### src/rtl/sdr_reply_pkg.sv
// Shared definitions for the port-1024 reply transmitter: reply codes, FSM states, payload offsets.
package sdr_reply_pkg;

  localparam logic [7:0] REPLY_DISCOVERY  = 8'h02;
  localparam logic [7:0] REPLY_ERASE_DONE = 8'h03;
  localparam logic [7:0] REPLY_SEND_MORE  = 8'h04;

  typedef enum logic [1:0] {
    ST_IDLE = 2'd0,
    ST_REQ  = 2'd1,
    ST_SEND = 2'd2,
    ST_DONE = 2'd3
  } state_t;

  localparam logic [5:0] OFS_SEQ    = 6'd0;
  localparam logic [5:0] OFS_TYPE   = 6'd4;
  localparam logic [5:0] OFS_MAC    = 6'd5;
  localparam logic [5:0] OFS_BOARD  = 6'd11;
  localparam logic [5:0] OFS_PROTO  = 6'd12;
  localparam logic [5:0] OFS_VER    = 6'd13;
  localparam logic [5:0] OFS_STATUS = 6'd14;

endpackage

### src/rtl/sdr_reply_byte_sel.sv
// Combinational payload byte mux: maps a byte index onto the snapshot fields of the reply.
// Zero latency; the parent registers the result.
module sdr_reply_byte_sel
  import sdr_reply_pkg::*;
#(
  parameter logic [7:0] BOARD_ID     = 8'd6,
  parameter logic [7:0] PROTOCOL_VER = 8'd38
) (
  input  logic [31:0] seq_i,
  input  logic [47:0] mac_i,
  input  logic [7:0]  ver_i,
  input  logic [7:0]  status_i,
  input  logic [7:0]  rtype_i,
  input  logic [5:0]  idx_i,
  output logic [7:0]  byte_o
);

  always_comb begin
    byte_o = 8'h00;
    case (idx_i)
      OFS_SEQ:          byte_o = seq_i[31:24];
      OFS_SEQ + 6'd1:   byte_o = seq_i[23:16];
      OFS_SEQ + 6'd2:   byte_o = seq_i[15:8];
      OFS_SEQ + 6'd3:   byte_o = seq_i[7:0];
      OFS_TYPE:         byte_o = rtype_i;
      OFS_MAC:          byte_o = mac_i[47:40];
      OFS_MAC + 6'd1:   byte_o = mac_i[39:32];
      OFS_MAC + 6'd2:   byte_o = mac_i[31:24];
      OFS_MAC + 6'd3:   byte_o = mac_i[23:16];
      OFS_MAC + 6'd4:   byte_o = mac_i[15:8];
      OFS_MAC + 6'd5:   byte_o = mac_i[7:0];
      OFS_BOARD:        byte_o = BOARD_ID;
      OFS_PROTO:        byte_o = PROTOCOL_VER;
      OFS_VER:          byte_o = ver_i;
      OFS_STATUS:       byte_o = status_i;
      default:          byte_o = 8'h00;
    endcase
  end

endmodule

### src/rtl/sdr_reply_tx.sv
// Turns parser/EPCS reply requests into fixed-length UDP payloads streamed byte-wise.
// 3 cycles request edge to first byte with immediate grant; data/valid/last hold while ready is low.
module sdr_reply_tx
  import sdr_reply_pkg::*;
#(
  parameter int         PAYLOAD_LEN   = 60,
  parameter logic [7:0] BOARD_ID      = 8'd6,
  parameter logic [7:0] PROTOCOL_VER  = 8'd38,
  parameter int         GRANT_TIMEOUT = 1250000
) (
  input  logic        tx_clock,
  input  logic        reset,
  input  logic        discovery_reply,
  input  logic        erase_done,
  input  logic        send_more,
  input  logic [31:0] sequence_number,
  input  logic [47:0] local_mac,
  input  logic [7:0]  code_version,
  input  logic [7:0]  status,
  output logic        udp_tx_request,
  input  logic        udp_tx_grant,
  output logic [10:0] udp_tx_length,
  output logic [7:0]  udp_tx_data,
  output logic        udp_tx_valid,
  input  logic        udp_tx_ready,
  output logic        udp_tx_last,
  output logic        sending_sync,
  output logic        discovery_ACK,
  output logic        erase_ACK,
  output logic        send_more_ACK,
  output logic        reply_dropped
);

  localparam int         TW       = $clog2(GRANT_TIMEOUT + 1);
  localparam logic [5:0] LAST_IDX = 6'(PAYLOAD_LEN - 1);
  localparam logic [TW-1:0] TO_LAST = TW'(GRANT_TIMEOUT - 1);

  // Request vectors: bit0 discovery, bit1 erase done, bit2 send more.
  logic [2:0]    req_prev_q, pend_q, pend_d, pend_clr, req_edge;
  state_t        state_q, state_d;
  logic [7:0]    type_q, type_d;
  logic [31:0]   seq_q;
  logic [47:0]   mac_q;
  logic [7:0]    ver_q, status_q;
  logic [5:0]    idx_q, idx_d, sel_idx;
  logic [TW-1:0] cnt_q, cnt_d;
  logic [7:0]    data_q, data_d, sel_byte;
  logic          snap;

  assign req_edge = {send_more, erase_done, discovery_reply} & ~req_prev_q;
  assign pend_d   = (pend_q & ~pend_clr) | req_edge;

  sdr_reply_byte_sel #(
    .BOARD_ID     (BOARD_ID),
    .PROTOCOL_VER (PROTOCOL_VER)
  ) u_byte_sel (
    .seq_i    (seq_q),
    .mac_i    (mac_q),
    .ver_i    (ver_q),
    .status_i (status_q),
    .rtype_i  (type_q),
    .idx_i    (sel_idx),
    .byte_o   (sel_byte)
  );

  always_comb begin
    state_d       = state_q;
    pend_clr      = 3'b000;
    type_d        = type_q;
    snap          = 1'b0;
    idx_d         = idx_q;
    cnt_d         = cnt_q;
    data_d        = data_q;
    sel_idx       = idx_q + 6'd1;
    discovery_ACK = 1'b0;
    erase_ACK     = 1'b0;
    send_more_ACK = 1'b0;
    reply_dropped = 1'b0;
    case (state_q)
      ST_IDLE: begin
        cnt_d = '0;
        if (pend_q[1]) begin
          pend_clr  = 3'b010;
          type_d    = REPLY_ERASE_DONE;
          erase_ACK = 1'b1;
        end else if (pend_q[2]) begin
          pend_clr      = 3'b100;
          type_d        = REPLY_SEND_MORE;
          send_more_ACK = 1'b1;
        end else if (pend_q[0]) begin
          pend_clr      = 3'b001;
          type_d        = REPLY_DISCOVERY;
          discovery_ACK = 1'b1;
        end
        if (pend_q != 3'b000) begin
          snap    = 1'b1;
          state_d = ST_REQ;
        end
      end
      ST_REQ: begin
        sel_idx = 6'd0;
        if (udp_tx_grant) begin
          state_d = ST_SEND;
          idx_d   = 6'd0;
          data_d  = sel_byte;
        end else if (cnt_q == TO_LAST) begin
          reply_dropped = 1'b1;
          state_d       = ST_DONE;
        end else begin
          cnt_d = cnt_q + 1'b1;
        end
      end
      ST_SEND: begin
        if (udp_tx_ready) begin
          if (idx_q == LAST_IDX) begin
            state_d = ST_DONE;
            idx_d   = 6'd0;
            data_d  = 8'h00;
          end else begin
            idx_d  = idx_q + 6'd1;
            data_d = sel_byte;
          end
        end
      end
      ST_DONE: state_d = ST_IDLE;
      default: state_d = ST_IDLE;
    endcase
  end

  always_ff @(posedge tx_clock) begin
    if (reset) begin
      req_prev_q <= 3'b000;
      pend_q     <= 3'b000;
      state_q    <= ST_IDLE;
      type_q     <= 8'h00;
      seq_q      <= 32'h0;
      mac_q      <= 48'h0;
      ver_q      <= 8'h00;
      status_q   <= 8'h00;
      idx_q      <= 6'd0;
      cnt_q      <= '0;
      data_q     <= 8'h00;
    end else begin
      req_prev_q <= {send_more, erase_done, discovery_reply};
      pend_q     <= pend_d;
      state_q    <= state_d;
      type_q     <= type_d;
      idx_q      <= idx_d;
      cnt_q      <= cnt_d;
      data_q     <= data_d;
      if (snap) begin
        seq_q    <= sequence_number;
        mac_q    <= local_mac;
        ver_q    <= code_version;
        status_q <= status;
      end
    end
  end

  assign udp_tx_length  = 11'(PAYLOAD_LEN);
  assign udp_tx_data    = data_q;
  assign udp_tx_valid   = (state_q == ST_SEND);
  assign udp_tx_last    = (state_q == ST_SEND) && (idx_q == LAST_IDX);
  assign udp_tx_request = (state_q == ST_REQ) || (state_q == ST_SEND);
  assign sending_sync   = (state_q == ST_REQ) || (state_q == ST_SEND);

endmodule

### config.mk
export PLATFORM = asap7
export DESIGN_NAME = sdr_reply_tx
export DESIGN_NICKNAME = d
export VERILOG_FILES = /design/src/rtl/sdr_reply_pkg.sv /design/src/rtl/sdr_reply_byte_sel.sv /design/src/rtl/sdr_reply_tx.sv
export SDC_FILE = /design/constraint.sdc
export NUM_CORES = 1
export LEC_CHECK = 0
export CAP_MARGIN = 20
export CORE_MARGIN = 1
export CORE_UTILIZATION = 50
export CORNER = TC
export CTS_CLUSTER_DIAMETER = 50
export DETAILED_ROUTE_END_ITERATION = 6
export DONT_BUFFER_PORTS = 1
export PLACE_DENSITY_LB_ADDON = 0.12
export SETUP_SLACK_MARGIN = 50.0
export SLEW_MARGIN = 20
export SYNTH_ARGS = -nofsm -noshare
export SYNTH_HDL_FRONTEND = slang
export SYNTH_SLANG_ARGS = --single-unit
export TNS_END_PERCENT = 30
### constraint.sdc
# times in ps, capacitances in fF
create_clock -name tx_clock -period 430 [get_ports tx_clock]
set_input_delay 21.5 -clock tx_clock [delete_from_list [all_inputs] [get_ports tx_clock]]
set_output_delay 21.5 -clock tx_clock [all_outputs]
set_load 10 [all_outputs]
==> impl_results.md, run 1 <==
* Outcome: complete, but fails checks
* Failing checks: hold timing
* Die ar. at around 260 µm²
* CP arrival at 445 ps
* CP bufs+invs at 0
* Slew @ Worst Pin at 183.2 ps
* Worst-Skew Late Latency at approximately 87 ps
* Power share of the clock group at 0.345
* Post-synthesis cell area at 100.1 µm²
* Hold Fails Final Rpt at 17
* RSZ-0062 raised after global routing: true
* Power per Cell Area at about 9600 nW/µm²
* Mapped Avg Cell Area at about 0.13 µm²
* Main synth FF type: DFFHQNx1
* Max Cap Violations at 0
* Length of routed M3 wiring at between 1 and 1.5 mm
* Leak Pwr at 0.1180 µW
* M2 Resource Use GR at 0.2652
* Crit path max fanout at 15
* M4 Use GR at 0.03480
* Critical path type: reg -> reg
* Synth Warn # at 1
* Initial Util at 0.5057
* First-pass GRT wire length at 3.665 mm
* Die height at 16.15 µm
* CP top delay family: simple AND/OR/NAND/NOR gates
* M2 WL at 1.000 mm
* Chip width at 16.15 µm
* Synth cell types at 36
* Nets@finish at between 1000 and 1500
* Clk root buf: BUFx4
* DRT antenna net count at 0
* Critical path required time at 498 ps
* P&R area growth vs syn at 32.38%
* CP max-delay cell: DFFHQNx1
* Hold Slack at -13.49 ps
* First-pass detailed-route iteration total at 4
* Critical Path Start Type: flop
* Power share of the sequential group at 0.407
* Register clock-pin slew on the reported worst setup and hold paths at approximately 17 ps
* Clk_skew at slightly above 7 ps
* CTS HTree Levels at 4
* Psw at 372.8 µW
* Util after Layout at 0.6694
* Clock Sink Count at 142
* Final Setup Violations at 0
* Worst Setup End Kind: flop
* GRT Util Overall at 0.1106
* Worst stage delay on the critical path at 85 ps
* M4 Wirelength at 249 µm
* Core box area at 197.9 µm²
* Cells after Synth at 746
* RePlAce Congestion at 0.5505
* DRT iter0 DRCs at 220
* Largest net degree at the start of global routing at 115
* Share of the synthesized area in the top cell type at 0.4138
* Wire per inst at 2.222 µm
* Longest Clk Path Bufs at 2
* Fin crit share at 0.8754
* Busiest layer in global routing: M2
* Post-synthesis register bit count at 142
* Logic pwr share at 0.249
* Share of cells above drive strength 1 at 0.5614
* Share of synthesized flip-flops with an asynchronous set or reset at 0
* Final Total Pwr at 1267 µW
* Top post-synthesis cells by count: DFFHQNx1, NAND2x1, OA211x2
* I/O pin cnt at between 100 and 150
* TritonCTS clock tree: done
* Fmax achieved at 2657 MHz
* DR vias/cell at 7.161
* TritonCTS Buffers at 17
* Final Max Tran Viols at 0
* Sw Share at 0.2941
* P_int at around 890 µW
* DRT Wirelength at 2.657 mm
* GR Util M3 at 0.2063
* # DRC at 0
* Count leader, synth: DFFHQNx1
* Detailed placement HPWL at 1.687 mm
* Post-layout min period at 376.4 ps
* Vias in the first global route at 6997
* Post-CTS Setup Inserts at 0
* IO Port Bufs at 0
* Area leader, netlist: DFFHQNx1
* Synth top area cells: DFFHQNx1, OA211x2, NAND2x1, BUFx2, AO21x1
* Rows at 52
* HP Class: in -> reg
* VDD IR-drop max at between 2 and 3 mV
* Via Count at 8564
* Number of diodes at 0
* Seq/Total Area, Yosys at 0.4138
* Cells along the critical path: OR4x1 -> OR3x2 -> AO21x1 -> OR3x1 -> OA211x2 -> AOI221x1
* Slew Limit Headroom at 0.4276
* Global route overflow at 0
* Setup TNS at 0 ps
-- power by group through the flow --
stage	sequential [µW]	clock (µW)	combinational, µW
finish	515	437	315
global route	517	450	328
CTS	515	439	271
detailed placement	527	0	220
global placement	528	0	219
floorplan	514	0	216
-- registers in the layout (all words and copies together), names as in the netlist --
name	count
mac_q	48
req_prev_q	3
idx_q	6
ver_q	8
state_q	2
seq_q	32
cnt_q	21
udp_tx_data	8
status_q	8
type_q	3
pend_q	3
-- worst min-delay path, delay by kind of cell --
family | cells | cell delay, ps
AO/OA/AOI/OAI | 1 | 30
buffers and inverters | 2 | 35
-- worst paths after layout --
check	start	end	slack, ps	depth (start not counted)
setup reg to reg	idx_q[1]	udp_tx_data[7]	54	6
hold reg to reg	cnt_q[9]	cnt_q[9]	59	1
setup / recovery	idx_q[1]	udp_tx_data[7]	54	6
hold / removal	sequence_number[4]	seq_q[4]	-13	3
-- metal layers --
metal,part of all wire,up-vias
M3,0.50,569
M2,0.38,4567
M1,-,3319
M5,0.025,0
M6,0,0
M7,0,-
M4,0.094,109
-- through the flow --
step	cell area [µm²]	setup slack, ps	cells	hold WS [ps]
final	132.5	53.58	1196	-13.49
after global routing	132.5	43.39	1196	-18.19
after CTS	117.7	50.07	996	-49.43
after detailed placement	99.09	59.17	797	19.31
after global placement	99.09	66.05	797	18.99
after floorplan	100.5	117.1	755	28.47
-- timing repair --
item / in CTS / in global routing
endpoints found under the setup margin: 0 / 5
hold buffers: 167 / 200
hold endpoints to repair: 124 / 101
gates resized for setup: 0 / 1
-- layout make-up --
cell class              instances  area (µm²)
tie cells                      11      0.4811
fillers                       955       65.42
clock buffers                  22       5.001
well taps                     104       3.033
repair buffers                374       27.66
flip-flops and latches        142       41.41
clock inverters                10       1.443
multi-input cells             491       51.58
inverters                      42       1.852
-- placed cells by master (no fill, tap or decap), types with 5 or more instances in the layout --
master    count
AND2x2       37
AND3x1       21
AND4x1       10
AO21x1       41
AOI211x1      5
AOI21x1       7
BUFx10       19
BUFx2       367
DFFHQNx1    142
INVx1        41
NAND2x1     113
NOR2x1       14
OA211x2     106
OA21x2       17
OA222x2       6
OA22x2       10
OAI22x1       7
OR2x2        16
OR3x1        24
OR4x1        16
OR5x1         6
TIELOx1       7
XNOR2x2       5
-- cells by family (layout without fill, tap and decap cells) --
group	after synthesis	count (layout)	synth area share
xor+xnor	5	5	0.008014
other cells	2	11	0.0008743
compound gates	218	218	0.2607
simple gates	268	268	0.2451
buf+inv	111	448	0.07154
flops	142	142	0.4138
Note: power is estimated with default switching activity, not from simulation.
==> run 2, diff against run 1 <==
- clock period: 430 -> 450 ps (I/O delays scaled with it)
==> run 2 against run 1 <==
Effect of this change: the flow now finishes without violations; sequential power decreased by 4.1%; clock skew decreased by 1.7 ps; die area unchanged; setup slack improved by 19 ps; non-clock buffer count decreased by 40; sequential cell count unchanged; global-route usage about the same; utilization decreased by 1.4 points; hold slack improved by 18 ps; register-to-register slack improved by 19 ps; final cell count decreased by 3.3%; highest routed layer unchanged.
==> impl_results.md, run 2 (same netlist as run 1, synthesis figures left out) <==
* Rows at 52
* I/O pin cnt at 130
* Wire per inst at 2.228 µm
* Most frequent cells in the layout: BUFx2, DFFHQNx1, NAND2x1
* Crit path launch: idx_q[1]
* Clock Sink Count at ~140
* Clk_skew at 5.411 ps
* DRT Wirelength at around 2.6 mm
* GRT Util Overall at 0.1102
* Longest Clk Path Bufs at 2
* Logic pwr share at 0.245
* DR vias/cell at 7.107
* Power per Cell Area at a little over 9000 nW/µm²
* Reg2reg path depth at 6
* CP max-delay cell: DFFHQNx1
* TritonCTS clock tree: done
* Fin crit share at 0.8379
* Power share of the clock group at 0.346
* Clk root buf: BUFx4
* Register clock-pin slew on the reported worst setup and hold paths at 16 ps
* Final Total Pwr at ~1200 µW
* Die ar. at 260.7 µm²
* RePlAce Congestion at 0.5444
* Critical path type: reg -> reg
* Leading cell type in the layout, fill and taps excluded: BUFx2
* DRT iter0 DRCs at 234
* Critical Path Start Type: flop
* Hold Fails Final Rpt at 0
* Largest net degree at the start of global routing at 115
* Largest Register: mac_q
* DRT antenna net count at 0
* Critical path required time at 516 ps
* Max reg flops at 48
* Sw Share at 0.2800
* P&R area growth vs syn at 29.53%
* RSZ-0062 raised after global routing: false
* Crit path capture: udp_tx_data[7]
* Number of diodes at 0
* Initial Util at 0.5057
* Die height at 16.15 µm
* Worst flop-to-flop path endpoint: udp_tx_data[7]
* Nets@finish at 1142
* Global route overflow at 0
* Chip width at ~16 µm
* Hold Slack at 4.044 ps
* Crit path max fanout at 15
* Share of cells above drive strength 1 at 0.5437
* Core box area at about 200 µm²
* TritonCTS Buffers at 17
* Slew Limit Headroom at 0.6077
* Psw at 338.4 µW
* Regs by FF count: mac_q x48, seq_q x32, cnt_q x21
* Slew @ Worst Pin at 125.5 ps
* Max Cap Violations at 0
* Post-layout min period at 377.1 ps
* Detailed placement HPWL at 1.677 mm
* Worst stage delay on the critical path at between 80 and 90 ps
* Final Max Tran Viols at 0
* Leak Pwr at 0.1163 µW
* Via Count at 8216
* Setup TNS at 0 ps
* Vias in the first global route at 6935
* HP Class: in -> reg
* Fillers at between 900 and 1000
* Outcome: finished clean
* Cells along the critical path: OR4x1 -> OR3x2 -> AO21x1 -> OR3x1 -> OA211x2 -> AOI221x1
* HP Start: local_mac[1]
* VDD IR-drop max at about 2.9 mV
* IO Port Bufs at 0
* CP arrival at 443 ps
* Fmax achieved at approximately 2700 MHz
* R2r startpoint: idx_q[1]
* Final Setup Violations at 0
* Worst Setup End Kind: flop
* Reg2Reg Setup Slack at between 70 and 80 ps
* Power share of the sequential group at 0.409
* CTS HTree Levels at 4
* First-pass detailed-route iteration total at 4
* # DRC at 0
* First-pass GRT wire length at 3.638 mm
* Worst-Skew Late Latency at approximately 85 ps
* P_int at 870.1 µW
==> run 2: cell count changes in the layout (fill, tap and decap cells not counted), moves of 2 or more <==
cell / delta
BUFx3: +2
BUFx2: -42
BUFx4f: +4
BUFx16f: +2
INVx6: -3
==> run 2: worst min path at each step <==
stage	endpoint	slack [ps]	depth (start not counted)
final	mac_q[1]	4	4
after global routing	mac_q[43]	0.3	4
after CTS	mac_q[18]	-48	1
after detailed placement	pend_q[2]	19	1
after global placement	pend_q[2]	19	1
after floorplan	pend_q[2]	29	2
==> run 2: power by group through the flow <==
stage          registers (µW)  logic, µW  clock network, µW
3_3_place_gp              506        211                  0
5_1_grt                   496        309                430
6_report                  494        296                418
3_5_place_dp              504        213                  0
2_1_floorplan             491        207                  0
4_1_cts                   494        261                421
==> run 2: repair_timing <==
action,4_1_cts,5_1_grt
hold buffers,168,156
gates resized for setup,0,0
setup buffers,0,0
endpoints found under the hold margin,124,101
==> run 2: final cells by class <==
type | count | area (µm²) | share of cell area
Clock buffer | 28 | 5.745 | 0.04432
Inverter | 42 | 1.852 | 0.01429
Timing Repair Buffer | 334 | 25.37 | 0.1957
Sequential cell | 142 | 41.41 | 0.3195
Tap cell | 104 | 3.033 | 0.02340
Tie cell | 11 | 0.4811 | 0.003712
Clock inverter | 4 | 0.3208 | 0.002475
Multi-Input combinational cell | 491 | 51.41 | 0.3966
==> run 2: layer usage <==
layer,global-route usage,vias up,wire length [µm]
M7,0,-,0
M4,0.04200,94,222
M6,0,0,0
M5,0.03209,0,69
M3,0.2058,505,1260
M1,-,3239,-
M2,0.2605,4378,1024
==> run 2: critical path: cells and delay by family, from the launching register on <==
family,cells,cell delay (ps)
compound gates,3,112
flops,1,84
simple gates,3,161
==> run 2: through the flow <==
| step | instance area, µm² | util | setup slack (ps) | instances |
|---|---|---|---|---|
| after floorplan | 100.5 | - | 137.1 | 755 |
| after detailed placement | 99.29 | 0.5018 | 80.53 | 798 |
| after global routing | 129.6 | 0.6550 | 59.38 | 1156 |
| after global placement | 99.29 | 0.5018 | 86.48 | 798 |
| final | 129.6 | 0.6550 | 72.95 | 1156 |
| after CTS | 117.6 | 0.5943 | 71.63 | 998 |
==> run 3, diff against run 2 <==
- ABC_AREA: default -> 1
- clock period: 450 -> 348 ps (I/O delays scaled with it)
==> run 3 against run 2 <==
Effect of this change: setup slack got worse by 43 ps; synthesized cell count increased by 14%; die area increased by 6.2%; largest power group is now combinational cells.
==> impl_results.md, run 3 <==
* FF/Latch Area at a little over 40 µm²
* Complex-gate fraction of the synthesized area at 0.2553
* Area leader, netlist: DFFHQNx1
* IO Port Bufs at 0
* CP arrival at around 390 ps
* Reg2reg path depth at 13
* Clock Sink Count at 142
* Share of synthesized flip-flops with an asynchronous set or reset at 0
* Post-synthesis register bit count at roughly 140
* Via Count at 9405
* Multi-input gate area at 59.05 µm²
* RePlAce Congestion at 0.5776
* Synth Warn # at 1
* Detailed placement HPWL at 1.790 mm
* Rows at 53
* Worst Setup End Kind: flop
* Final Max Tran Viols at 0
* Nets@finish at around 1400
* Largest family of logic cells by synthesized area: simple AND/OR/NAND/NOR gates
* DRT Wirelength at 2.922 mm
* Global route overflow at 0
* Longest Clk Path Bufs at 2
* Post-layout min period at 317.9 ps
* DR vias/cell at approximately 6.6
* Worst flop-to-flop path endpoint: udp_tx_data[7]
* Fin crit share at 0.9134
* Leak Pwr at 0.1403 µW
* Leading cell type in the layout, fill and taps excluded: BUFx2
* Slew Limit Headroom at 0.05236
* Final Setup Violations at 0
* Max Cap Violations at 0
* Synth top area cells: DFFHQNx1, NAND2x1, OA21x2, NOR2x1, OA211x2
* Crit path launch: idx_q[2]
* Post-synthesis adder-cell area fraction at 0
* P&R area growth vs syn at 41.83%
* Chip width at 16.64 µm
* Cells after Synth at ~850
* Critical path type: reg -> reg
* Cells along the critical path: BUFx6f -> INVx8 -> NAND2x2 -> NOR2x2 -> NOR2x2 -> OAI21x1 -> BUFx6f -> NAND2x2 -> NOR2x1 -> NOR2x1 -> NAND2x1 -> NOR2x1 -> AOI21x1
* First-pass detailed-route iteration total at 4
* Reg2Reg Setup Slack at 30 ps
* Share of the synthesized area in the top cell type at 0.3866
* Vias in the first global route at 7912
* Power per Cell Area at 16990 nW/µm²
* Hold Path Depth at 4
* Worst stage delay on the critical path at 65 ps
* Core box area at 208.6 µm²
* # DRC at 0
* Regs by FF count: mac_q x48, seq_q x32, cnt_q x21
* Register clock-pin slew on the reported worst setup and hold paths at 15 ps
* Crit path max fanout at 8
* Critical path required time at roughly 420 ps
* Synth cell types at 36
* Hold Slack at 1.111 ps
* HP Class: in -> reg
* Simple-gate share of the synthesized area at 0.2756
* Die ar. at between 200 and 300 µm²
* DRT antenna net count at 0
* CP top delay family: simple AND/OR/NAND/NOR gates
* Count leader, synth: DFFHQNx1
* RSZ-0062 raised after global routing: true
* Critical Path Most Common Cell: NOR2x1
* Fmax achieved at ~3100 MHz
* Hold Fails Final Rpt at 0
* Setup TNS at 0 ps
* Pre-CTS setup slack at 3.124 ps
* Top post-synthesis cells by count: DFFHQNx1, NAND2x1, NOR2x1
* Most frequent cells in the layout: BUFx2, DFFHQNx1, NAND2x1
* First-pass GRT wire length at 3.956 mm
* HP Start: reset
* VDD IR-drop max at 7.088 mV
* Placed insts at 936
* Largest net degree at the start of global routing at 107
* Critical Path Start Type: flop
* Fillers at 955
* Logic pwr share at 0.474
* Xor-xnor portion of the synthesized cell area at 0.002994
* GRT Util Overall at 0.1109
* Worst-Skew Late Latency at around 85 ps
* Slack of the critical path at 30.14 ps
* Clk root buf: BUFx4
* Clk_skew at 5.541 ps
* Die height at about 17 µm
* Largest Register: mac_q
* Slew @ Worst Pin at ~300 ps
* Initial Util at 0.5134
* Post-synthesis cell area at approximately 110 µm²
* WHS Endpoint: idx_q[1]
* CP max-delay cell: DFFHQNx2
* Seq/Total Area, Yosys at 0.3866
* Power share of the clock group at 0.193
* TritonCTS Buffers at 17
* CP bufs+invs at 3
* I/O pin cnt at 130
* Outcome: finished clean
* Power share of the sequential group at 0.333
* Fin cells at about 1400
* Main synth FF type: DFFHQNx1
* DRT iter0 DRCs at about 140
* Max reg flops at 48
* Sw Share at 0.3867
* P_int at 1583 µW
* TritonCTS clock tree: done
* CTS HTree Levels at 4
* Share of cells above drive strength 1 at 0.5657
* Wire per inst at slightly above 2 µm
* Number of diodes at 0
* Mapped Avg Cell Area at 0.1263 µm²
* Psw at 998.2 µW
* R2r startpoint: idx_q[2]
-- run 3: worst max-delay path by stage --
stage                          end  slack [ps]  cells after the start
CTS                 udp_tx_data[6]          22                     12
global placement    udp_tx_data[1]          11                      8
detailed placement  udp_tx_data[6]           3                     10
global route        udp_tx_data[7]          17                     13
floorplan           udp_tx_data[5]           7                     12
finish              udp_tx_data[7]          30                     13
-- run 3: timing repair --
action / CTS / global route
resized for setup: 21 / 27
endpoints found under the hold margin: 136 / 96
setup endpoints to repair: 32 / 119
cloned: 0 / 2
hold buffers: 201 / 205
setup buffers: 32 / 16
pin swaps: 21 / 28
-- run 3: kinds of logic after synthesis --
group | count (synthesis)
compound gates | 243
other cells | 2
simple gates | 308
xor+xnor | 2
flops | 142
buf+inv | 151
-- run 3: power by group through the flow --
stage               Clock [µW]  Combinational, µW  Sequential, µW
floorplan                    0                864             852
global placement             0                945             871
detailed placement           0                952             870
CTS                        500               1060             852
global route               515               1270             864
finish                     499               1220             858
-- run 3: cell type report --
class                   instances  share of cell area
flip-flops and latches        142              0.2728
inverters                      95             0.02956
multi-input cells             554              0.3887
clock inverters                 9            0.006814
clock buffers                  22             0.03042
well taps                     106             0.02035
repair buffers                484              0.2482
tie cells                      11            0.003167
-- run 3: worst register-to-register path, stage delays in order, from the launching register on --
cell and delay, ps:
DFFHQNx2 65, BUFx6f 26, INVx8 9, NAND2x2 16, NOR2x2 20, NOR2x2 16
OAI21x1 18, BUFx6f 29, NAND2x2 24, NOR2x1 21, NOR2x1 18, NAND2x1 16
NOR2x1 13, AOI21x1 13
-- run 3: stage by stage --
step	instance area [µm²]	power, µW	utilization
after floorplan	107.9	1716	-
after global placement	109.7	1815	0.5257
after detailed placement	109.7	1822	0.5257
after CTS	133.8	2412	0.6414
after global routing	151.9	2646	0.7282
final	151.9	2581	0.7282
-- run 3: routing by layer --
metal | up-vias | wire, µm | track usage
M1 | 3738 | - | -
M7 | - | 0 | 0
M2 | 5020 | 1067 | 0.2610
M4 | 98 | 247 | 0.03111
M3 | 549 | 1513 | 0.2179
M6 | 0 | 0 | 0
M5 | 0 | 93 | 0.03119
